File: config.mk
export PLATFORM = asap7
export DESIGN_NAME = pcie2_rsl
export DESIGN_NICKNAME = d
export VERILOG_FILES = /design/src/rtl/pcie2_rsl_pkg.sv /design/src/rtl/pcie2_rsl_refmon.sv /design/src/rtl/pcie2_rsl.sv
export SDC_FILE = /design/constraint.sdc
export NUM_CORES = 1
export LEC_CHECK = 0
export BUFFER_PORTS_ARGS = -buffer_cell BUFx4_ASAP7_75t_R
export CAP_MARGIN = 15
export CORE_MARGIN = 1
export CORE_UTILIZATION = 65
export CORNER = BC
export DETAILED_ROUTE_END_ITERATION = 10
export PLACE_DENSITY_LB_ADDON = 0.1
export SKIP_LAST_GASP = 1
export SLEW_MARGIN = 0
export SYNTH_ARGS = -nofsm -noshare
export SYNTH_HDL_FRONTEND = slang
export SYNTH_SLANG_ARGS = --single-unit
File: constraint.sdc
# times in ps, capacitances in fF
create_clock -name clk -period 571 [get_ports clk]
set_input_delay 28.55 -clock clk [delete_from_list [all_inputs] [get_ports clk]]
set_output_delay 28.55 -clock clk [all_outputs]
set_load 3 [all_outputs]
File: src/rtl/pcie2_rsl_pkg.sv
// pcie2_rsl shared types: sequencer state encoding and default timing constants.
// Optional PLL-lock timeout is enabled with PCIE2_RSL_TIMEOUT_EN.
package pcie2_rsl_pkg;

  typedef enum logic [2:0] {
    REFWAIT = 3'd0,
    PLLRST  = 3'd1,
    PLLWAIT = 3'd2,
    TXUP    = 3'd3,
    RXWAIT  = 3'd4,
    RUN     = 3'd5
  } rsl_state_e;

  localparam int DEF_WINDOW      = 4096;
  localparam int DEF_HB_MIN      = 1536;
  localparam int DEF_HB_MAX      = 1740;
  localparam int DEF_PLL_RST_CYC = 64;
  localparam int DEF_LOCK_CYC    = 1024;
  localparam int DEF_TIMEOUT_CYC = 65536;

  function automatic int max2(input int a, input int b);
    return (a > b) ? a : b;
  endfunction

endpackage

File: src/rtl/pcie2_rsl_refmon.sv
// Refclk presence monitor: counts heartbeat edges per window of clk cycles
// and qualifies refclk_ok with two-good-windows-to-set, one-bad-to-clear.
module pcie2_rsl_refmon
  import pcie2_rsl_pkg::*;
#(
  parameter int WINDOW = DEF_WINDOW,
  parameter int HB_MIN = DEF_HB_MIN,
  parameter int HB_MAX = DEF_HB_MAX
) (
  input  logic clk,
  input  logic rst,
  input  logic refclk_hb,
  output logic refclk_ok
);

  localparam int CW = $clog2(WINDOW + 1);
  localparam logic [CW-1:0] WIN_LAST = CW'(WINDOW - 1);
  localparam logic [CW-1:0] CNT_MAX  = '1;
  localparam logic [CW-1:0] LO       = CW'(HB_MIN);
  localparam logic [CW-1:0] HI       = CW'(HB_MAX);

  logic [2:0]    hb_q, hb_d;
  logic [CW-1:0] win_q, win_d;
  logic [CW-1:0] edge_q, edge_d;
  logic [CW-1:0] tot;
  logic          good_q, good_d;
  logic          ok_q, ok_d;
  logic          hb_edge, wrap, in_rng;

  always_comb begin
    hb_d    = {hb_q[1:0], refclk_hb};
    hb_edge = hb_q[2] ^ hb_q[1];
    wrap    = (win_q == WIN_LAST);
    win_d   = wrap ? '0 : win_q + 1'b1;
    // The edge arriving on the wrap cycle still belongs to this window.
    tot     = (hb_edge && edge_q != CNT_MAX) ? edge_q + 1'b1 : edge_q;
    in_rng  = (tot >= LO) && (tot <= HI);
    edge_d  = wrap ? '0 : tot;
    good_d  = good_q;
    ok_d    = ok_q;
    if (wrap) begin
      good_d = in_rng;
      ok_d   = in_rng && good_q;
    end
  end

  always_ff @(posedge clk) begin
    if (rst) begin
      hb_q   <= '0;
      win_q  <= '0;
      edge_q <= '0;
      good_q <= 1'b0;
      ok_q   <= 1'b0;
    end else begin
      hb_q   <= hb_d;
      win_q  <= win_d;
      edge_q <= edge_d;
      good_q <= good_d;
      ok_q   <= ok_d;
    end
  end

  assign refclk_ok = ok_q;

endmodule

File: src/rtl/pcie2_rsl.sv
// PCIe Gen2 SerDes reset sequencer: refclk check, TX PLL, RX CDR, PCS resets.
// Define PCIE2_RSL_TIMEOUT_EN to retry the PLL reset when lock never arrives.
module pcie2_rsl
  import pcie2_rsl_pkg::*;
#(
  parameter int WINDOW      = DEF_WINDOW,
  parameter int HB_MIN      = DEF_HB_MIN,
  parameter int HB_MAX      = DEF_HB_MAX,
  parameter int PLL_RST_CYC = DEF_PLL_RST_CYC,
  parameter int LOCK_CYC    = DEF_LOCK_CYC,
  parameter int TIMEOUT_CYC = DEF_TIMEOUT_CYC
) (
  input  logic clk,
  input  logic rst,
  input  logic refclk_hb,
  input  logic pll_lol,
  input  logic rx_cdr_lol,
  input  logic rx_los,
  output logic tx_serdes_rst,
  output logic tx_pcs_rst,
  output logic rx_serdes_rst,
  output logic rx_pcs_rst,
  output logic refclk_ok,
  output logic tx_ready,
  output logic rx_ready
);

  localparam int CMAX = max2(PLL_RST_CYC, LOCK_CYC);
  localparam int CW   = $clog2(CMAX + 1);
  localparam logic [CW-1:0] RST_LAST  = CW'(PLL_RST_CYC - 1);
  localparam logic [CW-1:0] LOCK_LAST = CW'(LOCK_CYC - 1);

  if (PLL_RST_CYC < 1 || LOCK_CYC < 1 || TIMEOUT_CYC < 1) begin : g_bad_cfg
    $error("pcie2_rsl: cycle counts must be at least 1");
  end

`ifdef PCIE2_RSL_TIMEOUT_EN
  localparam int TW = $clog2(TIMEOUT_CYC + 1);
  localparam logic [TW-1:0] TO_LAST = TW'(TIMEOUT_CYC - 1);
  logic [TW-1:0] to_q, to_d;
`endif

  logic [1:0]    pll_q, pll_d;
  logic [1:0]    cdr_q, cdr_d;
  logic [1:0]    los_q, los_d;
  logic          pll_bad, rx_bad, ref_ok;
  rsl_state_e    state_q, state_d;
  logic [CW-1:0] cnt_q, cnt_d;
  logic          tx_serdes_rst_q, tx_serdes_rst_d;
  logic          tx_pcs_rst_q, tx_pcs_rst_d;
  logic          rx_serdes_rst_q, rx_serdes_rst_d;
  logic          rx_pcs_rst_q, rx_pcs_rst_d;
  logic          tx_ready_q, tx_ready_d;
  logic          rx_ready_q, rx_ready_d;
  logic          tx_up, rx_up;

  pcie2_rsl_refmon #(
    .WINDOW (WINDOW),
    .HB_MIN (HB_MIN),
    .HB_MAX (HB_MAX)
  ) u_refmon (
    .clk       (clk),
    .rst       (rst),
    .refclk_hb (refclk_hb),
    .refclk_ok (ref_ok)
  );

  always_comb begin
    pll_d   = {pll_q[0], pll_lol};
    cdr_d   = {cdr_q[0], rx_cdr_lol};
    los_d   = {los_q[0], rx_los};
    pll_bad = pll_q[1];
    rx_bad  = cdr_q[1] | los_q[1];
  end

  always_comb begin
    state_d = state_q;
    cnt_d   = cnt_q;
`ifdef PCIE2_RSL_TIMEOUT_EN
    to_d    = '0;
`endif
    unique case (state_q)
      REFWAIT: begin
        cnt_d = '0;
        if (ref_ok) state_d = PLLRST;
      end
      PLLRST: begin
        if (cnt_q == RST_LAST) begin
          state_d = PLLWAIT;
          cnt_d   = '0;
        end else begin
          cnt_d = cnt_q + 1'b1;
        end
      end
      PLLWAIT: begin
        if (pll_bad) begin
          cnt_d = '0;
        end else if (cnt_q == LOCK_LAST) begin
          state_d = TXUP;
          cnt_d   = '0;
        end else begin
          cnt_d = cnt_q + 1'b1;
        end
`ifdef PCIE2_RSL_TIMEOUT_EN
        to_d = to_q + 1'b1;
        if (to_q == TO_LAST && state_d == PLLWAIT) begin
          state_d = PLLRST;
          cnt_d   = '0;
        end
`endif
      end
      TXUP: begin
        state_d = RXWAIT;
        cnt_d   = '0;
      end
      RXWAIT: begin
        if (rx_bad) begin
          cnt_d = '0;
        end else if (cnt_q == LOCK_LAST) begin
          state_d = RUN;
          cnt_d   = '0;
        end else begin
          cnt_d = cnt_q + 1'b1;
        end
      end
      RUN: begin
        if (rx_bad) begin
          state_d = RXWAIT;
          cnt_d   = '0;
        end
      end
      default: begin
        state_d = REFWAIT;
        cnt_d   = '0;
      end
    endcase
    // Faults override whatever the per-state logic decided.
    if (state_q != REFWAIT) begin
      if (!ref_ok) begin
        state_d = REFWAIT;
        cnt_d   = '0;
      end else if (pll_bad && (state_q inside {TXUP, RXWAIT, RUN})) begin
        state_d = PLLRST;
        cnt_d   = '0;
      end
    end
  end

  always_comb begin
    tx_up           = state_q inside {TXUP, RXWAIT, RUN};
    rx_up           = state_q inside {RXWAIT, RUN};
    tx_serdes_rst_d = (state_q == REFWAIT) || (state_q == PLLRST);
    tx_pcs_rst_d    = !tx_up;
    tx_ready_d      = tx_up;
    rx_serdes_rst_d = !rx_up;
    rx_pcs_rst_d    = (state_q != RUN);
    rx_ready_d      = (state_q == RUN);
  end

  always_ff @(posedge clk) begin
    if (rst) begin
      pll_q           <= '0;
      cdr_q           <= '0;
      los_q           <= '0;
      state_q         <= REFWAIT;
      cnt_q           <= '0;
      tx_serdes_rst_q <= 1'b1;
      tx_pcs_rst_q    <= 1'b1;
      rx_serdes_rst_q <= 1'b1;
      rx_pcs_rst_q    <= 1'b1;
      tx_ready_q      <= 1'b0;
      rx_ready_q      <= 1'b0;
    end else begin
      pll_q           <= pll_d;
      cdr_q           <= cdr_d;
      los_q           <= los_d;
      state_q         <= state_d;
      cnt_q           <= cnt_d;
      tx_serdes_rst_q <= tx_serdes_rst_d;
      tx_pcs_rst_q    <= tx_pcs_rst_d;
      rx_serdes_rst_q <= rx_serdes_rst_d;
      rx_pcs_rst_q    <= rx_pcs_rst_d;
      tx_ready_q      <= tx_ready_d;
      rx_ready_q      <= rx_ready_d;
    end
  end

`ifdef PCIE2_RSL_TIMEOUT_EN
  always_ff @(posedge clk) begin
    if (rst) to_q <= '0;
    else     to_q <= to_d;
  end
`endif

  assign tx_serdes_rst = tx_serdes_rst_q;
  assign tx_pcs_rst    = tx_pcs_rst_q;
  assign rx_serdes_rst = rx_serdes_rst_q;
  assign rx_pcs_rst    = rx_pcs_rst_q;
  assign refclk_ok     = ref_ok;
  assign tx_ready      = tx_ready_q;
  assign rx_ready      = rx_ready_q;

endmodule
==> results of run 1 <==
-- cells in the mapped netlist (all sizes together), types with 2 or more instances --
cell type / instances
DFFHQN: 57
INV: 27
AND3: 25
NOR2: 25
AND2: 22
OR3: 18
AO21: 16
NAND2: 15
OR4: 12
OA211: 11
BUF: 9
OR2: 9
OA21: 5
XNOR2: 5
XOR2: 5
AND5: 4
OAI21: 4
AO32: 3
AOI21: 3
AND4: 2
NOR3: 2
-- worst register-to-register path: stages, from the launching register on --
cell	delay [ps]
DFFHQNx1	54
OR4x2	44
OR3x2	33
OR3x1	22
AO32x1	38
OA211x2	37
AO21x2	18
-- routing by layer --
layer	vias to the layer above	wire (µm)	track usage
M4	16	33	0.0255
M3	110	297	0.175
M6	0	0	0
M7	-	0	0
M2	1319	206	0.169
M1	1008	-	-
M5	0	11	0.0272
-- worst paths after layout --
kind | cells after the start | start | endpoint
setup / recovery | 6 | cnt_q[0] | cnt_q[7]
hold / removal | 3 | refclk_hb | u_refmon.hb_q[0]
setup reg to reg | 6 | cnt_q[0] | cnt_q[7]
hold reg to reg | 1 | pll_q[0] | pll_q[1]
-- power groups by stage --
stage	Sequential (mW)	Combinational (mW)	Clock (mW)
6_report	0.153	0.00892	0.144
5_1_grt	0.154	0.00930	0.149
4_1_cts	0.153	0.00891	0.144
3_5_place_dp	0.160	0.00814	0
3_3_place_gp	0.159	0.00799	0
2_1_floorplan	0.159	0.00661	0
-- through the flow --
step                      area [µm²]  setup WS [ps]
after floorplan                 37.5            338
after global placement          39.6            327
after detailed placement        39.6            324
after CTS                       42.0            324
after global routing            42.0            320
final                           42.0            323
-- logic make-up (layout without fill, tap and decap cells) --
group | count (synthesis) | after routing | synth area share
AOI/OAI and AO/OA | 45 | 45 | 0.133
xor gates and xnor gates | 10 | 10 | 0.0428
buffers and inverters | 36 | 60 | 0.0509
and+or+nand+nor | 135 | 135 | 0.330
DFF | 57 | 57 | 0.443
-- flip-flops by register name, indices dropped and copies added, names as in the netlist --
| register | flops |
|---|---|
| u_refmon.edge_q | 13 |
| u_refmon.win_q | 13 |
| cnt_q | 11 |
| state_q | 3 |
| u_refmon.hb_q | 3 |
| cdr_q | 2 |
| los_q | 2 |
| pll_q | 2 |
| rx_pcs_rst | 1 |
| rx_ready | 1 |
| rx_serdes_rst | 1 |
| tx_pcs_rst | 1 |
| tx_ready | 1 |
| tx_serdes_rst | 1 |
| u_refmon.good_q | 1 |
| u_refmon.refclk_ok | 1 |
-- layout make-up --
class,count,share of cell area
Clock buffer,14,0.0455
Timing Repair Buffer,17,0.0378
Clock inverter,2,0.00347
Tap cell,54,0.0375
Sequential cell,57,0.396
Multi-Input combinational cell,190,0.452
Inverter,27,0.0281
-- timing repair --
action / in CTS / in global routing
hold buffers: 5 / 0
resized for setup: 0 / 0
endpoints found under the hold margin: 5 / 0
==> impl_metrics.csv, run 1 <==
group,metric,value,unit
sta,tightest_slew,82.7,ps
die,die_h,9.60,µm
global_routing,grt_pass1_vias,2340,
sta,tns,0,ps
detailed_routing,drtIter0Drc,65,
power_and_ir_drop,pwr-share-comb,0.029,
detailed_routing,via_per_inst,6.80,
sta,drv_slew,0,
power_and_ir_drop,p_int,241,µW
die,rows,27,
power_and_ir_drop,power.density,7290,nW/µm²
setup_path,critical_path_class,"reg2reg",
power_and_ir_drop,p_leak,27.1,nW
clock_tree,ctsLongestPathBuffers,2,
detailed_routing,drc,0,
synth,syn_inst,283,
detailed_routing,detailroute.via_count,2453,
detailed_routing,wirelength,547,µm
finish,drive_gt1_frac,0.332,
setup_path,crit_fanout,11,
die,fp.dieW,9.60,µm
detailed_routing,first_pass_iters,4,
sta,final-hold-violation-count,0,
synth,ys_warn_count,1,
sta,finalCritPeriodShare,0.435,
synth,ys_ff_latch,57,
clock_tree,cts_sinks,57,
die,core,55.1,µm²
power_and_ir_drop,power,306,µW
setup_path,required,613,ps
sta,rsz0062_at_grt,"no",
synth,syn_area,37.5,µm²
sta,setup_viol,0,
finish,layout_common_cells,"DFFHQNx1, INVx1, AND3x1, NOR2x1, AND2x2",
clock_tree,numCtsBuffers,9,
synth,ys.flop_type,"DFFHQNx1",
place,dpl.hpwl,385,µm
power_and_ir_drop,switching_share,0.212,
place,gp_congestion,0.549,
finish,fillers,268,
clock_tree,root_buffer,"BUFx2",
setup_path,worst-path-buf-inv,0,
synth,netlist_top_cells_area,"DFFHQNx1, AND3x1, NOR2x1",
setup_path,slowest_delay,54,ps
finish,fin_nets,308,
finish,multi_input_area,19.0,µm²
setup_path,path_cells,"OR4x2 > OR3x2 > OR3x1 > AO32x1 > OA211x2 > AO21x2",
power_and_ir_drop,p_seq_frac,0.501,
place,dp_cells,340,
die,initial_core_util,0.680,
setup_path,worstPathArrival,290,ps
finish,diodes,0,
setup_path,crit_slowest_cell,"DFFHQNx1",
finish,fin_util,0.762,
clock_tree,cts_setup_buffers,0,
power_and_ir_drop,p_sw,64.8,µW
sta,fin_hold_ws,10.8,ps
synth,synth.largest_area_cell,"DFFHQNx1",
clock_tree,htree_levels,3,
global_routing,grt_max_degree,18,
finish,seqCellArea,16.6,µm²
sta,max_freq,4020,MHz
sta,fin_crit,248,ps
clock_tree,clock_latency,45,ps
hold_path,min_path_type,"in2reg",
detailed_routing,ant_nets,0,
detailed_routing,wire_per_inst,1.52,µm
global_routing,gr-usage-all-layers,0.0816,
die,dieArea,92.1,µm²
synth,synthesis.nets,289,
place,portBuffers,12,
die,io_pins,13,
job,maxCapViolations,0,
setup_path,cp_top_family,"simple AND/OR/NAND/NOR gates",
synth,avgSynthCellArea,0.133,µm²
clock_tree,cts_tree,"done",
sta,skew,3.91,ps
run_status,status,"finished, final reports clean",
power_and_ir_drop,max-vdd-ir-drop,0.00211,V
global_routing,gr-total-overflow,0,
power_and_ir_drop,p_clk_frac,0.470,
finish,fin_cells,361,
setup_path,rrSetupSlack,323,ps
synth,synth_seq_area_share,0.443,
finish,final_common_cell,"DFFHQNx1",
setup_path,startpoint_type,"flip-flop",
setup_path,crit_path_end_kind,"flip-flop",
clock_tree,clk_pin_slew,23,ps
finish,area_delta_synth_final,12.0,%
sta,max_slew_margin,0.741,
global_routing,grt_pass1_wl,967,µm
synth,synth_top_cell_area_share,0.443,
synth,synth_cell_type_count,31,
synth,async_reset_ff_frac,0,
(Power assumes the default switching activity.)
==> run 2, diff against run 1 <==
- ABC_AREA: default -> 1
- CORE_UTILIZATION: 65 -> 55
- clock period: 571 -> 200 ps (I/O delays scaled with it)
==> impl_metrics.csv, run 2 <==
group,metric,value,unit
run_status,status,"finished with violations",
run_status,violations,"setup timing",
detailed_routing,wirelength,672,µm
die,rows,32,
synth,synth_seq_area_share,0.383,
clock_tree,numCtsBuffers,9,
setup_path,crit_path_end_kind,"flip-flop",
clock_tree,cts_tree,"done",
setup_path,path_cells,"NOR2x2 > NAND2x2 > NOR2x1 > NAND2x1 > NOR2x2 > AND2x4 > AND3x1 > AOI21x1 > BUFx3 > OAI21x1 > AOI21x1",
setup_path,slowest_delay,48,ps
sta,tns,-68.9,ps
synth,synthesis.nets,340,
detailed_routing,first_pass_iters,3,
finish,design_area,55.7,µm²
clock_tree,clk_pin_slew,23,ps
job,maxCapViolations,0,
synth,syn_inst,334,
sta,drv_slew,0,
die,dieArea,118,µm²
hold_path,min_path_type,"in2reg",
detailed_routing,via_per_inst,5.75,
finish,diodes,0,
synth,yosysMostFrequentCell,"DFFHQNx1",
power_and_ir_drop,switching_share,0.210,
synth,syn_area,43.4,µm²
clock_tree,clock_latency,44,ps
synth,avgSynthCellArea,0.130,µm²
power_and_ir_drop,power,929,µW
place,dpl_cell_area,52.2,µm²
power_and_ir_drop,power.density,16700,nW/µm²
setup_path,critical_path_class,"reg2reg",
die,die_h,10.9,µm
finish,fin_nets,438,
synth,ys_ff_latch,57,
die,fp.dieW,10.9,µm
hold_path,hp-start,"rx_los",
sta,skew,3.52,ps
synth,synth_cell_type_count,30,
synth,ys.flop_type,"DFFHQNx1",
power_and_ir_drop,p_sw,195,µW
setup_path,required,236,ps
synth,synth_top_cell_area_share,0.383,
sta,fin_crit,207,ps
detailed_routing,drtIter0Drc,76,
sta,max_freq,4830,MHz
finish,drive_gt1_frac,0.410,
global_routing,gr-usage-all-layers,0.0744,
setup_path,crit_slowest_cell,"DFFHQNx1",
setup_path,crit_path_start,"cnt_q[1]",
finish,final_common_cell,"BUFx3",
sta,rsz0062_at_grt,"yes",
synth,netlist_top_cells_area,"DFFHQNx1, NAND2x1, NOR2x1",
power_and_ir_drop,max-vdd-ir-drop,0.00454,V
power_and_ir_drop,p_int,734,µW
detailed_routing,drc,0,
setup_path,startpoint_type,"flip-flop",
place,dp_cells,469,
synth,synth.largest_area_cell,"DFFHQNx1",
synth,async_reset_ff_frac,0,
synth,yosys-top-cells-count,"DFFHQNx1, INVx1, NAND2x1",
sta,max_slew_margin,0.791,
clock_tree,htree_levels,3,
detailed_routing,wire_per_inst,1.34,µm
finish,area_delta_synth_final,28.5,%
power_and_ir_drop,p_clk_frac,0.474,
place,dpl.hpwl,524,µm
global_routing,grt_max_degree,11,
detailed_routing,detailroute.via_count,2881,
finish,layout_common_cells,"BUFx3, DFFHQNx1, INVx1",
clock_tree,ctsLongestPathBuffers,2,
synth,ys_warn_count,1,
global_routing,gr-total-overflow,0,
finish,fin_cells,501,
power_and_ir_drop,p_seq_frac,0.470,
setup_path,worst-path-buf-inv,1,
sta,tightest_slew,66.9,ps
setup_path,cp_top_family,"simple AND/OR/NAND/NOR gates",
finish,reg_top3,"u_refmon.edge_q (13), u_refmon.win_q (13), cnt_q (11)",
sta,final-hold-violation-count,0,
sta,finalCritPeriodShare,1.03,
die,core,76.5,µm²
die,io_pins,13,
setup_path,worstPathArrival,243,ps
setup_path,crit_fanout,5,
die,initial_core_util,0.567,
place,gp_congestion,0.532,
detailed_routing,ant_nets,0,
global_routing,grt_pass1_wl,1170,µm
sta,setup_viol,13,
global_routing,grt_pass1_vias,2819,
setup_path,r2r-start,"cnt_q[1]",
sta,timing.final.ws_setup,-6.84,ps
place,portBuffers,12,
power_and_ir_drop,p_leak,40.2,nW
power_and_ir_drop,pwr-share-comb,0.056,
clock_tree,cts_sinks,57,
clock_tree,root_buffer,"BUFx2",
run 2: worst paths after layout:
path | end | slack, ps | cells past startpoint
worst max-delay path | cnt_q[9] | -7 | 11
worst min-delay path | los_q[0] | 4 | 4
worst max register to register | cnt_q[9] | -7 | 11
worst min register to register | pll_q[1] | 33 | 1
run 2: metal layers:
layer	global-route usage	wire length [µm]	up-vias
M3	0.157	348	84
M6	0	0	0
M5	0.0198	12	0
M4	0.0241	32	16
M7	0	0	-
M2	0.159	278	1520
M1	-	-	1261
run 2: kinds of logic after synthesis:
group,synth area share
flip-flops,0.383
XOR/XNOR,0.0665
AO/OA/AOI/OAI,0.136
AND/OR/NAND/NOR,0.348
buffers and inverters,0.0662
run 2: layout make-up:
cell class	count	area, µm²
flip-flops and latches	57	16.7
repair buffers	95	8.63
clock inverters	1	0.0729
fillers	392	20.8
clock buffers	15	2.14
well taps	64	1.87
inverters	45	2.04
multi-input cells	224	24.3
run 2: power by group through the flow:
stage,logic [mW],clock network (mW),registers (mW)
6_report,0.0522,0.440,0.436
5_1_grt,0.0544,0.457,0.437
4_1_cts,0.0515,0.445,0.436
3_5_place_dp,0.0464,0,0.454
3_3_place_gp,0.0460,0,0.454
2_1_floorplan,0.0313,0,0.455
run 2: metrics by stage:
step / hold WS [ps] / utilization / worst slack [ps]
after floorplan: 12.2 / - / -14.6
after global placement: 27.7 / 0.682 / -8.92
after detailed placement: 28.4 / 0.682 / -11.6
after CTS: 2.34 / 0.724 / -7.47
after global routing: 0.883 / 0.728 / -16.0
final: 3.77 / 0.728 / -6.84
run 2: worst min-delay path, cell delays in order:
cell and delay (ps):
BUFx2 10, BUFx4 17, BUFx2 12, AND2x2 13
run 2: repair_timing:
item / in CTS / in global routing
gates cloned: 1 / 0
pin swaps: 9 / 8
endpoints found under the hold margin: 11 / 0
hold buffers: 10 / 0
setup endpoints to repair: 14 / 20
setup buffers: 2 / 3
resized for setup: 0 / 3
==> run 3, diff against run 2 <==
- ABC_AREA: 1 -> 0
- clock period: 200 -> 190 ps (I/O delays scaled with it)
==> impl_metrics.csv, run 3 (same netlist as run 1, synthesis figures left out) <==
group,metric,value,unit
sta,skew,3.80,ps
global_routing,gr-usage-all-layers,0.0828,
sta,timing.final.ws_setup,-23.0,ps
sta,tns,-166,ps
global_routing,grt_max_degree,14,
setup_path,rrSetupSlack,-23,ps
detailed_routing,wire_per_inst,1.43,µm
power_and_ir_drop,power,976,µW
global_routing,globalRoute.busiestLayer,"M2",
power_and_ir_drop,p_leak,38.6,nW
global_routing,gr-total-overflow,0,
sta,max_slew_margin,0.896,
finish,fillers,318,
detailed_routing,drc,0,
die,die_h,10.3,µm
clock_tree,clk_pin_slew,24,ps
finish,area_delta_synth_final,34.1,%
die,core,66.5,µm²
clock_tree,root_buffer,"BUFx2",
detailed_routing,ant_nets,0,
job,maxCapViolations,0,
setup_path,worstPathArrival,250,ps
detailed_routing,drtIter0Drc,60,
run_status,violations,"setup timing",
finish,reg_top3,"u_refmon.edge_q (13), u_refmon.win_q (13), cnt_q (11)",
setup_path,crit_fanout,4,
hold_path,min_path_type,"in2reg",
sta,final-hold-violation-count,0,
power_and_ir_drop,power.density,19400,nW/µm²
finish,layout_common_cells,"BUFx3, DFFHQNx1, INVx1",
sta,rsz0062_at_grt,"yes",
finish,fin_util,0.757,
clock_tree,clock_latency,45,ps
detailed_routing,detailroute.via_count,2780,
setup_path,crit_path_end_kind,"flip-flop",
die,rows,30,
detailed_routing,wirelength,641,µm
detailed_routing,via_per_inst,6.19,
global_routing,grtUsagem2,0.174,
place,dpl.hpwl,465,µm
place,gp_congestion,0.554,
setup_path,required,227,ps
clock_tree,cts_tree,"done",
sta,finalCritPeriodShare,1.12,
die,initial_core_util,0.564,
finish,drive_gt1_frac,0.486,
setup_path,rr_worst_depth,6,
global_routing,use_m3,0.170,
hold_path,hp-start,"rst",
run_status,status,"finished with violations",
sta,drv_slew,0,
setup_path,cp-endpoint,"u_refmon.refclk_ok",
clock_tree,cts_sinks,57,
clock_tree,ctsLongestPathBuffers,2,
clock_tree,numCtsBuffers,9,
setup_path,r2r-start,"u_refmon.edge_q[7]",
finish,diodes,0,
power_and_ir_drop,max-vdd-ir-drop,0.00614,V
sta,setup_viol,13,
setup_path,startpoint_type,"flip-flop",
global_routing,grt_use_m4,0.0215,
global_routing,grt_pass1_vias,2631,
sta,tightest_slew,33.3,ps
place,portBuffers,12,
die,dieArea,105,µm²
global_routing,grt_pass1_wl,1080,µm
detailed_routing,first_pass_iters,3,
setup_path,reg2reg_to,"u_refmon.refclk_ok",
setup_path,critical_path_class,"reg2reg",
finish,fin_nets,390,
sta,max_freq,4700,MHz
finish,final_common_cell,"BUFx3",
setup_path,crit_path_start,"u_refmon.edge_q[7]",
finish,seqCellArea,16.6,µm²
die,fp.dieW,10.3,µm
sta,fin_crit,213,ps
clock_tree,htree_levels,3,
die,io_pins,13,
finish,multi_input_area,19.7,µm²
==> run 3: area by class of cell <==
type	count	share of cell area
multi-input cells	191	0.392
flip-flops and latches	57	0.331
repair buffers	98	0.174
clock buffers	15	0.0435
well taps	60	0.0348
inverters	27	0.0238
clock inverters	1	0.00145
==> run 3: worst min-delay path by stage <==
stage	to	slack [ps]	cells past startpoint
6_report	u_refmon.hb_q[1]	5	4
5_1_grt	u_refmon.hb_q[1]	4	4
4_1_cts	cdr_q[0]	1	4
3_5_place_dp	los_q[0]	29	2
3_3_place_gp	los_q[0]	29	2
2_1_floorplan	cdr_q[0]	12	1
==> run 3: routing by layer <==
metal  vias to the layer above  wire, µm  part of all wire
M7                           -         0                 0
M6                           0         0                 0
M5                           0        23             0.036
M4                          23        35             0.055
M3                          98       329              0.51
M2                        1483       252              0.39
M1                        1176         -                 -
==> run 3: what timing repair did <==
action	CTS	global route
endpoints found under the hold margin	12	4
pin swaps	10	7
gates cloned	1	0
gates resized for setup	1	3
endpoints found under the setup margin	16	16
hold buffers	9	4
setup buffers	5	1
==> run 3: stage by stage <==
| stage | std cells | hold slack, ps | setup WS (ps) | area, µm² |
|---|---|---|---|---|
| floorplan | 283 | 11.7 | -39.8 | 38.2 |
| global placement | 414 | 29.1 | -25.2 | 46.4 |
| detailed placement | 414 | 29.1 | -25.2 | 46.4 |
| CTS | 444 | 1.36 | -21.5 | 49.8 |
| global route | 449 | 3.79 | -25.7 | 50.3 |
| finish | 449 | 5.05 | -23.0 | 50.3 |
==> run 3: power breakdown <==
part	leakage, nW	internal (mW)	switching, mW
Combinational	27.5	0.0253	0.0181
Sequential	9.24	0.455	0.00350
Clock	1.94	0.294	0.180
==> run 3: worst max-delay path, stage by stage (launching register included) <==
cell and delay [ps]:
DFFHQNx1 46, OR4x1 30, OR3x1 28, OR3x1 29, XOR2x2 29, AND5x2 24, AO32x1 19
